`config.mk`:
```
export PLATFORM = ihp-sg13g2
export DESIGN_NAME = countdown_timer
export DESIGN_NICKNAME = d
export VERILOG_FILES = /design/src/rtl/countdown_timer_pkg.sv /design/src/rtl/seg7_decode.sv /design/src/rtl/countdown_timer.sv
export SDC_FILE = /design/constraint.sdc
export NUM_CORES = 1
export LEC_CHECK = 0
export CAP_MARGIN = 15
export CORE_UTILIZATION = 37
export CTS_CLUSTER_DIAMETER = 80
export DETAILED_ROUTE_END_ITERATION = 12
export DONT_BUFFER_PORTS = 1
export HOLD_SLACK_MARGIN = 0.06
export PLACE_DENSITY = 0.57
export SYNTH_ARGS = -nofsm -noshare
export SYNTH_HDL_FRONTEND = slang
export SYNTH_HIERARCHICAL = 1
export SYNTH_SLANG_ARGS = --single-unit
```
`constraint.sdc`:
```
create_clock -name CLOCK_50 -period 1.87 [get_ports CLOCK_50]
set_input_delay 0.4675 -clock CLOCK_50 [delete_from_list [all_inputs] [get_ports CLOCK_50]]
set_output_delay 0.4675 -clock CLOCK_50 [all_outputs]
set_load 0.01 [all_outputs]
```
`src/rtl/countdown_timer_pkg.sv`:
```
// Shared types, seven-segment constants and BCD helpers for the countdown timer.
package countdown_timer_pkg;

    typedef logic [3:0] bcd_t;

    typedef enum logic [1:0] {
        S_IDLE  = 2'd0,
        S_RUN   = 2'd1,
        S_PAUSE = 2'd2,
        S_DONE  = 2'd3
    } state_t;

    // Active-low segments, bit 6 = g ... bit 0 = a; element index = digit.
    localparam logic [9:0][6:0] SEG_DIGITS = {
        7'b0010000, 7'b0000000, 7'b1111000, 7'b0000010, 7'b0010010,
        7'b0011001, 7'b0110000, 7'b0100100, 7'b1111001, 7'b1000000
    };
    localparam logic [6:0] SEG_BLANK = 7'b1111111;

    function automatic bcd_t bcd_clamp(input bcd_t d);
        return (d > 4'd9) ? 4'd9 : d;
    endfunction

    // Three-digit BCD decrement with borrow; callers never pass 000.
    function automatic logic [2:0][3:0] bcd_dec(input logic [2:0][3:0] v);
        logic [2:0][3:0] r;
        logic            borrow;
        r      = v;
        borrow = 1'b1;
        for (int i = 0; i < 3; i++) begin
            if (borrow) begin
                if (v[i] == 4'd0) begin
                    r[i] = 4'd9;
                end else begin
                    r[i]   = v[i] - 4'd1;
                    borrow = 1'b0;
                end
            end
        end
        return r;
    endfunction

endpackage

```
`src/rtl/seg7_decode.sv`:
```
// BCD digit to active-low seven-segment pattern; any code above 9 is blank.
module seg7_decode
    import countdown_timer_pkg::*;
(
    input  bcd_t       digit,
    output logic [6:0] seg
);
    always_comb begin
        seg = SEG_BLANK;
        if (digit <= 4'd9) seg = SEG_DIGITS[digit];
    end
endmodule

```
`src/rtl/countdown_timer.sv`:
```
// Three-digit BCD countdown timer with start/pause and load keys.
// Optional COUNTDOWN_BLINK_EN blinks the 000 display while in DONE.
module countdown_timer
    import countdown_timer_pkg::*;
#(
    parameter int TICK_DIV = 50_000_000
) (
    input  logic        CLOCK_50,
    input  logic [3:0]  KEY,
    input  logic [17:0] SW,
    output logic [6:0]  HEX0,
    output logic [6:0]  HEX1,
    output logic [6:0]  HEX2,
    output logic [17:0] LEDR
);
    localparam int            PW        = $clog2(TICK_DIV);
    localparam logic [PW-1:0] PRESC_MAX = PW'(TICK_DIV - 1);

    logic            rst_n;
    logic [1:0]      start_s, load_s;
    logic            start_q, load_q;
    logic            start_p, load_p;
    state_t          state;
    logic [2:0]      flags;
    logic [2:0][3:0] cnt;
    logic [2:0][3:0] sw_bcd;
    logic [PW-1:0]   presc;
    logic            tick;
    logic            blank;
    logic [2:0][3:0] disp;
    logic [2:0][6:0] hex;
    logic            unused_bits;

    assign rst_n       = KEY[0];
    assign unused_bits = ^{KEY[3], SW[17:12]};

    // Keys idle high, so the synchronizers reset to 1 and release makes no edge.
    always_ff @(posedge CLOCK_50 or negedge rst_n) begin
        if (!rst_n) begin
            start_s <= 2'b11;
            load_s  <= 2'b11;
            start_q <= 1'b1;
            load_q  <= 1'b1;
        end else begin
            start_s <= {start_s[0], KEY[1]};
            load_s  <= {load_s[0], KEY[2]};
            start_q <= start_s[1];
            load_q  <= load_s[1];
        end
    end

    assign start_p = start_q & ~start_s[1];
    assign load_p  = load_q & ~load_s[1];
    assign sw_bcd  = {bcd_clamp(SW[11:8]), bcd_clamp(SW[7:4]), bcd_clamp(SW[3:0])};
    assign tick    = (state == S_RUN) && (presc == PRESC_MAX);

    always_ff @(posedge CLOCK_50 or negedge rst_n) begin
        if (!rst_n) begin
            state <= S_IDLE;
            flags <= 3'b000;
            cnt   <= '0;
            presc <= '0;
        end else begin
            case (state)
                S_IDLE: begin
                    presc <= '0;
                    if (load_p) begin
                        cnt <= sw_bcd;
                    end else if (start_p && cnt != '0) begin
                        state <= S_RUN;
                        flags <= 3'b001;
                    end
                end
                S_RUN: begin
                    // Load is ignored here; a start coincident with the tick still pauses.
                    presc <= tick ? '0 : presc + PW'(1);
                    if (tick && cnt == 12'h001) begin
                        cnt   <= '0;
                        state <= S_DONE;
                        flags <= 3'b100;
                    end else begin
                        if (tick) cnt <= bcd_dec(cnt);
                        if (start_p) begin
                            state <= S_PAUSE;
                            flags <= 3'b010;
                        end
                    end
                end
                S_PAUSE: begin
                    if (load_p) begin
                        cnt   <= sw_bcd;
                        presc <= '0;
                        state <= S_IDLE;
                        flags <= 3'b000;
                    end else if (start_p) begin
                        state <= S_RUN;
                        flags <= 3'b001;
                    end
                end
                S_DONE: begin
                    presc <= '0;
                    if (load_p || start_p) begin
                        cnt   <= load_p ? sw_bcd : '0;
                        state <= S_IDLE;
                        flags <= 3'b000;
                    end
                end
                default: begin
                    state <= S_IDLE;
                    flags <= 3'b000;
                end
            endcase
        end
    end

`ifdef COUNTDOWN_BLINK_EN
    localparam int            HALF = (TICK_DIV / 2 < 1) ? 1 : TICK_DIV / 2;
    localparam int            BW   = (HALF > 1) ? $clog2(HALF) : 1;
    localparam logic [BW-1:0] BMAX = BW'(HALF - 1);

    logic [BW-1:0] blink_cnt;
    logic          blink_ph;

    always_ff @(posedge CLOCK_50 or negedge rst_n) begin
        if (!rst_n) begin
            blink_cnt <= '0;
            blink_ph  <= 1'b0;
        end else if (state != S_DONE) begin
            blink_cnt <= '0;
            blink_ph  <= 1'b0;
        end else if (blink_cnt == BMAX) begin
            blink_cnt <= '0;
            blink_ph  <= ~blink_ph;
        end else begin
            blink_cnt <= blink_cnt + BW'(1);
        end
    end

    assign blank = blink_ph && (state == S_DONE);
`else
    assign blank = 1'b0;
`endif

    for (genvar i = 0; i < 3; i++) begin : g_seg
        assign disp[i] = blank ? 4'hF : cnt[i];
        seg7_decode u_seg (
            .digit (disp[i]),
            .seg   (hex[i])
        );
    end

    assign HEX0 = hex[0];
    assign HEX1 = hex[1];
    assign HEX2 = hex[2];
    assign LEDR = {15'b0, flags};

endmodule
```
# Word-level counts from Yosys, hierarchy flattened
# Memory sizes are Yosys's and may differ from the RTL's.
# Cells that the tools add are included.
[totals] rom_bits=336 word_cells=108 in_bits=23 n_memories=3 register_bits=49 output_inout_bits=39
[memory_table] memory="(name not given)" depth=16 width=7 rd=1 rd_clocked_by_memory_dff=0 wr=0 line_no="seg7_decode.sv:10" source="if (digit <= 4'd9) seg = SEG_DIGITS[digit];"
[memory_table] memory="(name not given)" depth=16 width=7 rd=1 rd_clocked_by_memory_dff=0 wr=0 line_no="seg7_decode.sv:10"
[memory_table] memory="(name not given)" depth=16 width=7 rd=1 rd_clocked_by_memory_dff=0 wr=0 line_no="seg7_decode.sv:10"
[classes] muxes=48 n_reduce_logical=15 bitwise_logic=4 magnitude_cmp=9 eq_ne=15 addsub=4
[ops] cell="26-bit one-hot mux with 3 select lines" n=1
[ops] cell="12-bit two-way mux" n=5
[ops] cell="26-bit two-way mux" n=2
[ops] cell="7-bit two-way mux" n=6
[ops] cell="12-bit one-hot mux with 3 select lines" n=1
[ops] cell="4-bit two-way mux" n=8
[ops] cell="26-bit by 1-bit adder with 26-bit output, second input constant" n=1
[ops] cell="26-bit equality test, second input constant" n=1
[ops] cell="3-bit two-way mux" n=7
[ops] cell="4-bit by 5-bit less-than comparator with 1-bit output, second input constant" n=3
[ops] cell="2-bit two-way mux" n=7
[ops] cell="12-bit by 1-bit equality test with 1-bit output, second input constant" n=1
[ops] cell="4-bit > comparator, second input constant" n=3
[ops] cell="4-bit less-or-equal comparator, second input constant" n=3
[ops] cell="4-bit logical NOT" n=3
[ops] cell="3-bit one-hot mux with 4 select lines" n=1
[ops] cell="12-bit nonzero test" n=1
[ops] cell="4-bit by 1-bit subtractor with 4-bit output, second input constant" n=3
[ops] cell="1-bit two-way mux" n=9
[ops] cell="2-bit != test, second input constant" n=4
[ops] cell="2-bit one-hot mux with 4 select lines" n=1
[ops] cell="4-bit AND reduction" n=2
[ops] cell="3-bit by 1-bit != test with 1-bit output, second input constant" n=2
[ops] cell="3-bit by 2-bit != test with 1-bit output, second input constant" n=2
[ops] cell="12 further kinds" n=18

# Logic depth before layout (Yosys ltp)
# Gate-level depths: netlist (run 1).
[depth] word_depth=13 mapped_depth=8 mapped_depth_nobuf=6

# Cells and area by module
# Netlist (run 1), hierarchy kept.
[by_module_without_submodules] module="countdown_timer" area_each_um2=5127.2 cells_each=343 instances=1
[by_module_without_submodules] module="seg7_decode (g_seg[0].u_seg ...)" area_each_um2=235.8 cells_each=26 instances=2
[by_module_without_submodules] module="seg7_decode (g_seg[1].u_seg)" area_each_um2=286.6 cells_each=27 instances=1

# Worst setup path after synthesis (run 1)
# No wires, ideal clock.
[synth_timing] path_type="flip-flop to flip-flop" start="reg presc[1]" end="reg presc[19]" synth_period_minus_slack_ns=1.422 arrival_time_ns=1.303 slack_ns=0.448 t_required_ns=1.751 path_stages_with_launch=9 path_cell_list="dfrbpq_1 > and4_1 > buf_8 > nand4_1 > buf_4 > nor4_2 > nand4_1 > a21o_1 > a21o_1"
[synth_via] elab_chain_cells=4
[synth_rtl] element="start: declaration" line_no="countdown_timer.sv:27" source="logic [PW-1:0] presc;"
[synth_rtl] element="start signal: assignment" line_no="countdown_timer.sv:76" source="presc <= tick ? '0 : presc + PW'(1);"
[synth_rtl] element="parallel branches: the longest is 2 deep, another holds 26-bit by 1-bit adder with 26-bit output"
[synth_rtl] element="26-bit two-way mux (*)" line_no="countdown_timer.sv:76"
[synth_rtl] element="26-bit one-hot mux with 3 select lines (*)" line_no="countdown_timer.sv:64" source="case (state)"
# Every way passes the cells marked *.
# A chain may end at the register's enable or synchronous reset.

# Worst setup path in the final report (run 1)
[layout_timing] start="reg presc[1]" end="reg cnt[8] (netlist name)"
[layout_via] elab_chain_cells=5
[layout_rtl] element="26-bit equality test (*)" line_no="countdown_timer.sv:55" source="assign tick = (state == S_RUN) && (presc == PRESC_MAX);"
[layout_rtl] element="1-bit logical AND (*)" line_no="countdown_timer.sv:55"
[layout_rtl] element="1-bit logical AND" line_no="countdown_timer.sv:77" source="if (tick && cnt == 12'h001) begin"
[layout_rtl] element="3-bit by 1-bit != test with 1-bit output (no line) (tied with other cells)"
[layout_rtl] element="4-bit AND reduction (no line) or 12-bit one-hot mux with 3 select lines (tied branches)"
[layout_rtl] element="end signal: assignment" line_no="countdown_timer.sv:68" source="cnt <= sw_bcd;"
[layout_rtl] element="end signal: assignment" line_no="countdown_timer.sv:82" source="if (tick) cnt <= bcd_dec(cnt);"
[layout_rtl] element="end signal: assignment" line_no="countdown_timer.sv:91" source="cnt <= sw_bcd;"
[layout_rtl] element="end: declaration" line_no="countdown_timer.sv:25" source="logic [2:0][3:0] cnt;"
# Every way passes the cells marked *; elsewhere a longest branch is shown, timed or not.

==> impl_metrics.ini, run 1 <==
[global_routing]
grt_pass1_vias = 3025
use_metal4 = 0
grt_pass1_wl_um = 18000
use_metal2 = 0.133
grt_use_total = 0.0583
grt-busiest-layer = Metal2
metal3_usage = 0.103
antenna_found_initial = 0
gr-total-overflow = 0
grt_max_degree = 50

[logic_synthesis]
ys_warn_count = 6
synth_area_leaders = dfrbpq_1, o21ai_1, nand2_1, a21oi_1, nand3_1
synth_flop_cell = dfrbpq_1
yosys.area.top_type_share = 0.408
synth_commonest_cells = o21ai_1, dfrbpq_1, nand2_1, nor2_1, inv_1
synth_cell_types = 35
yosys.area.top_type = dfrbpq_1
seq_area_frac_synth = 0.408
yosysMostFrequentCell = o21ai_1
netlist_instances = 422
netlist_area_um2 = 5890
ys_ff_latch = 49
avgSynthCellArea_um2 = 13.9

[route]
vias = 2993
drcViolationCount = 0
viasPerCell = 6.56
wl_um = 10900
drt-pass1-iter-count = 4
drt_iter0_drc = 221
wl_per_cell_um = 23.8
antenna_left = 0

[job]
maxCapViolCount = 0

[sta]
fin_crit_ps = 1720
fmax_mhz = 581
skew_ps = 5.61
drv_fanout = 0
setup_viol = 0
finalMaxSlewViolations = 0
tightestPinTransition_ps = 510
grt_setup_unrepaired = false
relSlewSlack = 0.797
timing.final.crit_share = 0.920
hold_violations = 0
setup_tns_ps = 0

[floorplanning]
core_um2 = 15200
die_height_um = 161
ios = 62
chipWidth_um = 161
tap_cells = 0
rows = 32
start_util = 0.387
dieArea_um2 = 26000

[cts]
cts.sinks = 49
cts_buffers = 9
cts_tree = done
htree_levels = 3
hold_buffers = 0
cts-root-buf = buf_4
clk_pin_slew_worst_paths_ps = 50
ctsResizeCount = 0
clk_latency_ps = 240
cts_max_path_buffers = 2
postCtsSetupBuffers = 0

[pwr]
peakVddDrop_v = 0.00694
p_per_area_nw_per_um2 = 558
leakagePower_nw = 591

[place]
hpwl_um = 8090
gp_congestion = 0.493
dp_cells = 440
port_buffers = 0

[status]
status = complete, no violations

[critical_path]
crit_path_start_kind = flop
crit_fanout = 8
cp-end-kind = flop
critical_path_required_ps = 1980
crit_arrival_ps = 1830
critical_path_class = flop to flop

[layout]
diodes = 0
final_util = 0.397
drive_gt1_frac = 0.0461
nets = 474
finalNonFillerCells = 456
syn_to_final_growth_pct = 2.56

[min_path]
hold_class = flop to flop
-- layer usage --
metal,wire [µm],share of wire
Metal5,5,0.00046
Metal4,162,0.015
Metal3,5330,0.49
Metal2,5370,0.49
-- layout by cell type (no fill, tap or decap), types with 3 or more instances in the layout --
cell	count
nor2b_1	8
nand3b_1	3
nor4_1	10
inv_1	33
a21oi_1	25
o21ai_1	77
nand3_1	23
nor2_1	27
nand2b_1	13
nand2_1	39
nor3_1	17
tielo	15
a21o_1	11
nor2b_2	3
nand4_1	15
buf_1	33
or2_1	6
buf_4	9
a22oi_1	12
and2_1	10
dfrbpq_1	49
-- state kept, by name (all words and copies together), names as in the netlist --
signal / count
flags: 3
presc: 26
load_s: 2
cnt: 12
start_q: 1
state: 2
load_q: 1
start_s: 2
-- worst paths after layout --
check	from	to	depth (start not counted)	slack (ps)
setup / recovery	presc[1]	cnt[8]	8	150
hold / removal	load_s[0]	load_s[1]	0	200
setup reg to reg	presc[1]	cnt[8]	8	150
hold reg to reg	load_s[0]	load_s[1]	0	200
max in group asynchronous	KEY[0]	cnt[9]	0	1500
min in group asynchronous	KEY[0]	presc[9]	0	330
-- final cells by class --
cell class                 count  area (µm²)
clock inverter                 7        38.1
sequential                    49        2400
timing repair buffer          35         258
tie                           15         109
fill                         975        9180
multi-input combinational    315        2960
clock buffer                   9         131
inverter                      26         142
-- power by group --
part           internal, W  total, W  switching (W)
Sequential         0.00162   0.00177       0.000149
Clock             0.000189  0.000434       0.000245
Combinational     0.000412   0.00116       0.000751
-- cells by family after synthesis --
family | count (synthesis) | share of synthesized area
DFF | 49 | 0.408
AOI/OAI and AO/OA | 127 | 0.208
other | 1 | 0.00123
and+or+nand+nor | 185 | 0.287
muxes | 1 | 0.00308
buffers and inverters | 57 | 0.0882
xor gates and xnor gates | 2 | 0.00493
-- worst max-delay path, stage by stage, from the launching register on --
cell and delay [ps]:
dfrbpq_1 240, and4_1 250, nand3_1 230, nor4_2 190, buf_1 220, buf_1 150
a22oi_1 150, a21oi_1 110, a22oi_1 60
-- metrics by stage --
| stage | area (µm²) | hold WS (ps) | total power (W) | worst slack [ps] |
|---|---|---|---|---|
| 6_report | 6040 | 197 | 0.00337 | 149 |
| 5_1_grt | 6040 | 204 | 0.00361 | 47.5 |
| 4_1_cts | 6040 | 198 | 0.00338 | 185 |
| 3_5_place_dp | 5870 | 184 | 0.00295 | 200 |
| 3_3_place_gp | 5870 | 185 | 0.00293 | 212 |
| 2_1_floorplan | 5990 | 184 | 0.00274 | 448 |
(Power assumes the default switching activity.)
==> run 2, diff against run 1 <==
--- a/config.mk
+++ b/config.mk
@@ -14,5 +14,4 @@
 export PLACE_DENSITY = 0.57
 export SYNTH_ARGS = -nofsm -noshare
 export SYNTH_HDL_FRONTEND = slang
-export SYNTH_HIERARCHICAL = 1
 export SYNTH_SLANG_ARGS = --single-unit
==> run 2 against run 1 <==
- cell area increased by 0.54%
- combinational power increased by 31%
- fmax increased by 2.8%
- clock power about the same
- utilization increased by 0.21 points
- flip-flop and latch count unchanged
- critical path depth decreased by 1
- worst setup slack improved by 47 ps
- synthesized cell count increased by 0.24%
- first-iteration DRC count increased by 3.2%
- register-to-register slack improved by 50 ps
- critical path type unchanged
- critical endpoint is now cnt[10]
==> impl_metrics.ini, run 2 <==
[floorplanning]
start_util = 0.386
ios = 62
core_um2 = 15200
tap_cells = 0
die_height_um = 161
dieArea_um2 = 25900
chipWidth_um = 161
rows = 32

[min_path]
worstHoldStart = load_s[0]
hold_class = flop to flop

[route]
vias = 2979
antenna_left = 0
viasPerCell = 6.72
wl_per_cell_um = 25.8
drt_iter0_drc = 228
wl_um = 11400
drcViolationCount = 0
drt-pass1-iter-count = 4

[place]
placedInstanceArea_um2 = 5900
port_buffers = 0
hpwl_um = 8490
gp_congestion = 0.501
dp_slack_ps = 214

[critical_path]
path_cells = and4_1 -> nand3_1 -> nor4_2 -> buf_1 -> a21oi_1 -> or2_1 -> mux2_1
cp-end-kind = flop
slowest_stage = nor4_2
worstSetupStartpoint = presc[20]
cp_slowest_stage_delay_ps = 320
crit_arrival_ps = 1800
r2r-start = presc[20]
critical_path_required_ps = 1990
critical_path_class = flop to flop
crit_path_start_kind = flop
crit_fanout = 7

[pwr]
pwr-share-seq = 0.481
p_per_area_nw_per_um2 = 619
p_switching_w = 0.00138
switching_share = 0.368
peakVddDrop_v = 0.0105
power_frac_comb = 0.403
leakagePower_nw = 586
clkPwrFrac = 0.115
p_int_w = 0.00237

[sta]
grt_setup_unrepaired = false
fmax_mhz = 597
finalMaxSlewViolations = 0
skew_ps = 6.05
relSlewSlack = 0.844
hold_violations = 0
fin_crit_ps = 1670
drv_fanout = 0
tightestPinTransition_ps = 392
finalWorstSetupSlack_ps = 196
setup_viol = 0
setup_tns_ps = 0
timing.final.crit_share = 0.895

[global_routing]
use_metal2 = 0.154
grt-busiest-layer = Metal2
grt_max_degree = 50
grt_pass1_wl_um = 18400
gr-total-overflow = 0
antenna_found_initial = 0
grt_use_total = 0.0605
grt_pass1_vias = 2917
metal3_usage = 0.0941
use_metal4 = 0.000697

[cts]
hold_buffers = 0
clk_pin_slew_worst_paths_ps = 50
cts-root-buf = buf_4
ctsResizeCount = 0
cts.sinks = 49
cts_max_path_buffers = 2
cts_buffers = 9
htree_levels = 3
postCtsSetupBuffers = 0
clk_latency_ps = 240
cts_tree = done

[logic_synthesis]
yosysMostFrequentCell = o21ai_1
ys_ff_latch = 49
ys_warn_count = 1
netlist_instances = 423
yosys.area.top_type_share = 0.408
synth_cell_types = 31
synth_area_leaders = dfrbpq_1, o21ai_1, a21oi_1, nand3_1, buf_1
synth_flop_cell = dfrbpq_1
synth_commonest_cells = o21ai_1, a21oi_1, dfrbpq_1, buf_1, nand2_1
seq_area_frac_synth = 0.408
yosys.area.top_type = dfrbpq_1
netlist_area_um2 = 5880
avgSynthCellArea_um2 = 13.9

[layout]
largest_register_ffs = 26
diodes = 0
reg_top3 = presc x26, cnt x12, flags x3
drive_gt1_frac = 0.0339
top_register = presc
final_util = 0.399
syn_to_final_growth_pct = 3.27
nets = 461
final_cell_area_um2 = 6070
layout_common_cells = o21ai_1, a21oi_1, dfrbpq_1
fillCellCount = 988
layout_commonest_cell = o21ai_1

[job]
maxCapViolCount = 0

[status]
status = complete, no violations
-- run 2: per-layer routing --
layer / vias up / wire length [µm] / share of wire
Metal1: 1547 / - / -
Metal2: 1390 / 6160 / 0.54
Metal3: 42 / 5070 / 0.44
Metal4: 0 / 215 / 0.019
Metal5: - / 0 / 0
-- run 2: final cells by class --
type,count,area [µm²],area share
multi-input combinational,314,3060,0.505
sequential,49,2400,0.396
timing repair buffer,32,234,0.0386
clock buffer,9,131,0.0215
tie,15,109,0.0179
inverter,17,92.5,0.0152
clock inverter,7,38.1,0.00628
-- run 2: cell families (layout without fill, tap and decap cells) --
kind of cell | after synthesis | in the layout | share of synthesized area
muxes | 5 | 5 | 0.0154
and+or+nand+nor | 169 | 169 | 0.268
DFF | 49 | 49 | 0.408
xor gates and xnor gates | 6 | 6 | 0.0148
other | 1 | 15 | 0.00124
AOI/OAI and AO/OA | 134 | 134 | 0.223
buffers and inverters | 59 | 65 | 0.0689
-- run 2: path summary, 6_finish.rpt --
kind / end / slack (ps) / depth (start not counted)
worst max-delay path: cnt[10] / 200 / 7
worst min-delay path: load_s[1] / 200 / 0
worst max register to register: cnt[10] / 200 / 7
worst min register to register: load_s[1] / 200 / 0
max in group asynchronous: start_q / 1510 / 0
min in group asynchronous: presc[22] / 320 / 0
-- run 2: power by group through the flow --
stage	Sequential, W	Clock [W]	Combinational, W
after global routing	0.00183	0.000493	0.00170
after floorplan	0.00176	0	0.00120
final	0.00181	0.000433	0.00152
after global placement	0.00183	0	0.00149
after CTS	0.00181	0.000446	0.00152
after detailed placement	0.00183	0	0.00151
-- run 2: per-stage QoR --
step / cells / power [W] / hold WS [ps]
after floorplan: 437 / 0.00296 / 184
after global placement: 427 / 0.00332 / 185
after detailed placement: 427 / 0.00334 / 184
after CTS: 443 / 0.00377 / 199
after global routing: 443 / 0.00402 / 200
final: 443 / 0.00376 / 198
-- run 2: worst max-delay path, delay by kind of cell (launching register included) --
| family | cells | cell delay (ps) |
|---|---|---|
| mux | 1 | 150 |
| compound gates | 1 | 90 |
| buf+inv | 1 | 230 |
| flops | 1 | 240 |
| simple gates | 4 | 840 |
==> run 3, diff against run 2 <==
--- a/config.mk
+++ b/config.mk
@@ -6,12 +6,13 @@
 export NUM_CORES = 1
 export LEC_CHECK = 0
 export CAP_MARGIN = 15
-export CORE_UTILIZATION = 37
+export CORE_ASPECT_RATIO = 1.25
+export CORE_UTILIZATION = 45
 export CTS_CLUSTER_DIAMETER = 80
 export DETAILED_ROUTE_END_ITERATION = 12
 export DONT_BUFFER_PORTS = 1
 export HOLD_SLACK_MARGIN = 0.06
-export PLACE_DENSITY = 0.57
+export PLACE_DENSITY = 0.66
 export SYNTH_ARGS = -nofsm -noshare
 export SYNTH_HDL_FRONTEND = slang
 export SYNTH_SLANG_ARGS = --single-unit
==> run 3 against run 2 <==
- flip-flop and latch count unchanged
- combinational power is essentially flat
- clock skew is essentially flat
- register-to-register slack improved by 20 ps
- cell count decreased by 0.45%
- fmax rose by 1.1%
- die area is 14% lower
- cell area down 0.18%
- clock-buffer cell count unchanged
- first-iteration DRC count is 4.8% lower
- worst setup slack improved by 19 ps
- hold slack got worse by 0.76 ps
==> impl_metrics.ini, run 3 (synthesis gave the netlist of run 2 again) <==
[cts]
clk_pin_slew_worst_paths_ps = 50
hold_buffers = 0
cts_max_path_buffers = 2
cts.sinks = 49
cts_buffers = 9
ctsResizeCount = 0
htree_levels = 3
postCtsSetupBuffers = 0
cts_tree = done
clk_latency_ps = 230
cts-root-buf = buf_4

[route]
wl_per_cell_um = 25.8
vias = 2979
wl_um = 11400
viasPerCell = 6.76
drcViolationCount = 0
drt-pass1-iter-count = 4
drt_iter0_drc = 217
antenna_left = 0

[critical_path]
critical_path_class = flop to flop
crit_fanout = 8
critical_path_required_ps = 1980
rr_worst_depth = 8
crit_path_start_kind = flop
crit_arrival_ps = 1760
cp-end-kind = flop
rrSetupSlack_ps = 210
timing.rr.end = cnt[7]
r2r-start = presc[4]

[layout]
largest_register_ffs = 26
nets = 459
multi_input_area_um2 = 3060
diodes = 0
top_register = presc
final_util = 0.477
fillCellCount = 768
layout_commonest_cell = o21ai_1
layout_common_cells = o21ai_1, a21oi_1, dfrbpq_1
syn_to_final_growth_pct = 3.09
reg_top3 = presc x26, cnt x12, flags x3
layout.area.seq_um2 = 2400
drive_gt1_frac = 0.0385

[floorplanning]
start_util = 0.463
ios = 62
die_height_um = 163
chipWidth_um = 137
tap_cells = 0
dieArea_um2 = 22300
rows = 33
core_um2 = 12700

[place]
hpwl_um = 8740
port_buffers = 0
gp_congestion = 0.518

[global_routing]
gr-total-overflow = 0
grt_pass1_vias = 2785
grt_use_total = 0.0715
grt_max_degree = 50
antenna_found_initial = 0
grt_pass1_wl_um = 18500

[sta]
timing.final.crit_share = 0.885
drv_fanout = 0
setup_viol = 0
skew_ps = 6.39
tightestPinTransition_ps = 412
setup_tns_ps = 0
grt_setup_unrepaired = false
fmax_mhz = 604
hold_violations = 0
holdWs_ps = 197
fin_crit_ps = 1660
relSlewSlack = 0.836
finalMaxSlewViolations = 0

[min_path]
min_delay_worst_endpoint = load_s[1]
worstHoldStart = load_s[0]
hold_class = flop to flop
min_path_cells = 0

[pwr]
leakagePower_nw = 434
power_frac_comb = 0.401
p_int_w = 0.00237
switching_share = 0.365
p_per_area_nw_per_um2 = 617
clkPwrFrac = 0.115
pwr-share-seq = 0.484
p_switching_w = 0.00137
peakVddDrop_v = 0.00725

[status]
status = complete, no violations

[job]
maxCapViolCount = 0
## run 3: how the worst max path moves through the flow
| stage | startpoint | end | slack, ps | cells past startpoint |
|---|---|---|---|---|
| CTS | presc[4] | cnt[7] | 210 | 8 |
| global placement | presc[4] | cnt[7] | 240 | 8 |
| finish | presc[4] | cnt[7] | 210 | 8 |
| detailed placement | presc[4] | cnt[7] | 230 | 8 |
| global route | presc[4] | cnt[7] | 70 | 8 |
| floorplan | state[0] | flags[0] | 430 | 8 |
## run 3: power groups by stage
stage / registers (W) / clock network [W] / logic [W]
after CTS: 0.00181 / 0.000443 / 0.00150
after global routing: 0.00183 / 0.000484 / 0.00168
after floorplan: 0.00176 / 0 / 0.00120
after global placement: 0.00182 / 0 / 0.00147
final: 0.00181 / 0.000428 / 0.00150
after detailed placement: 0.00183 / 0 / 0.00150
## run 3: area by class of cell
cell class / count / area share
Multi-Input combinational cell: 314 / 0.506
Sequential cell: 49 / 0.396
Timing Repair Buffer: 30 / 0.0368
Clock buffer: 9 / 0.0216
Tie cell: 15 / 0.0180
Inverter: 17 / 0.0153
Clock inverter: 7 / 0.00629
## run 3: metal layers
| metal | GRT usage | wire length (µm) | vias up |
|---|---|---|---|
| Metal5 | 0 | 0 | - |
| Metal4 | 0 | 333 | 0 |
| Metal3 | 0.0980 | 4630 | 63 |
| Metal2 | 0.203 | 6420 | 1373 |
| Metal1 | - | - | 1543 |
## run 3: metrics by stage
step	cells	cell area (µm²)	worst slack (ps)	power [W]
after floorplan	437	5980	431	0.00296
after global placement	425	5890	237	0.00329
after detailed placement	425	5890	229	0.00333
after CTS	441	6060	209	0.00376
after global routing	441	6060	70.7	0.00399
final	441	6060	214	0.00374
## run 3: worst max-delay path, cell delays in order, from the launching register on
cell and delay, ps:
dfrbpq_1 240, and4_1 200, nand3_1 160, nor4_2 310
buf_2 230, buf_2 140, a21oi_1 70, o21ai_1 100
a22oi_1 80
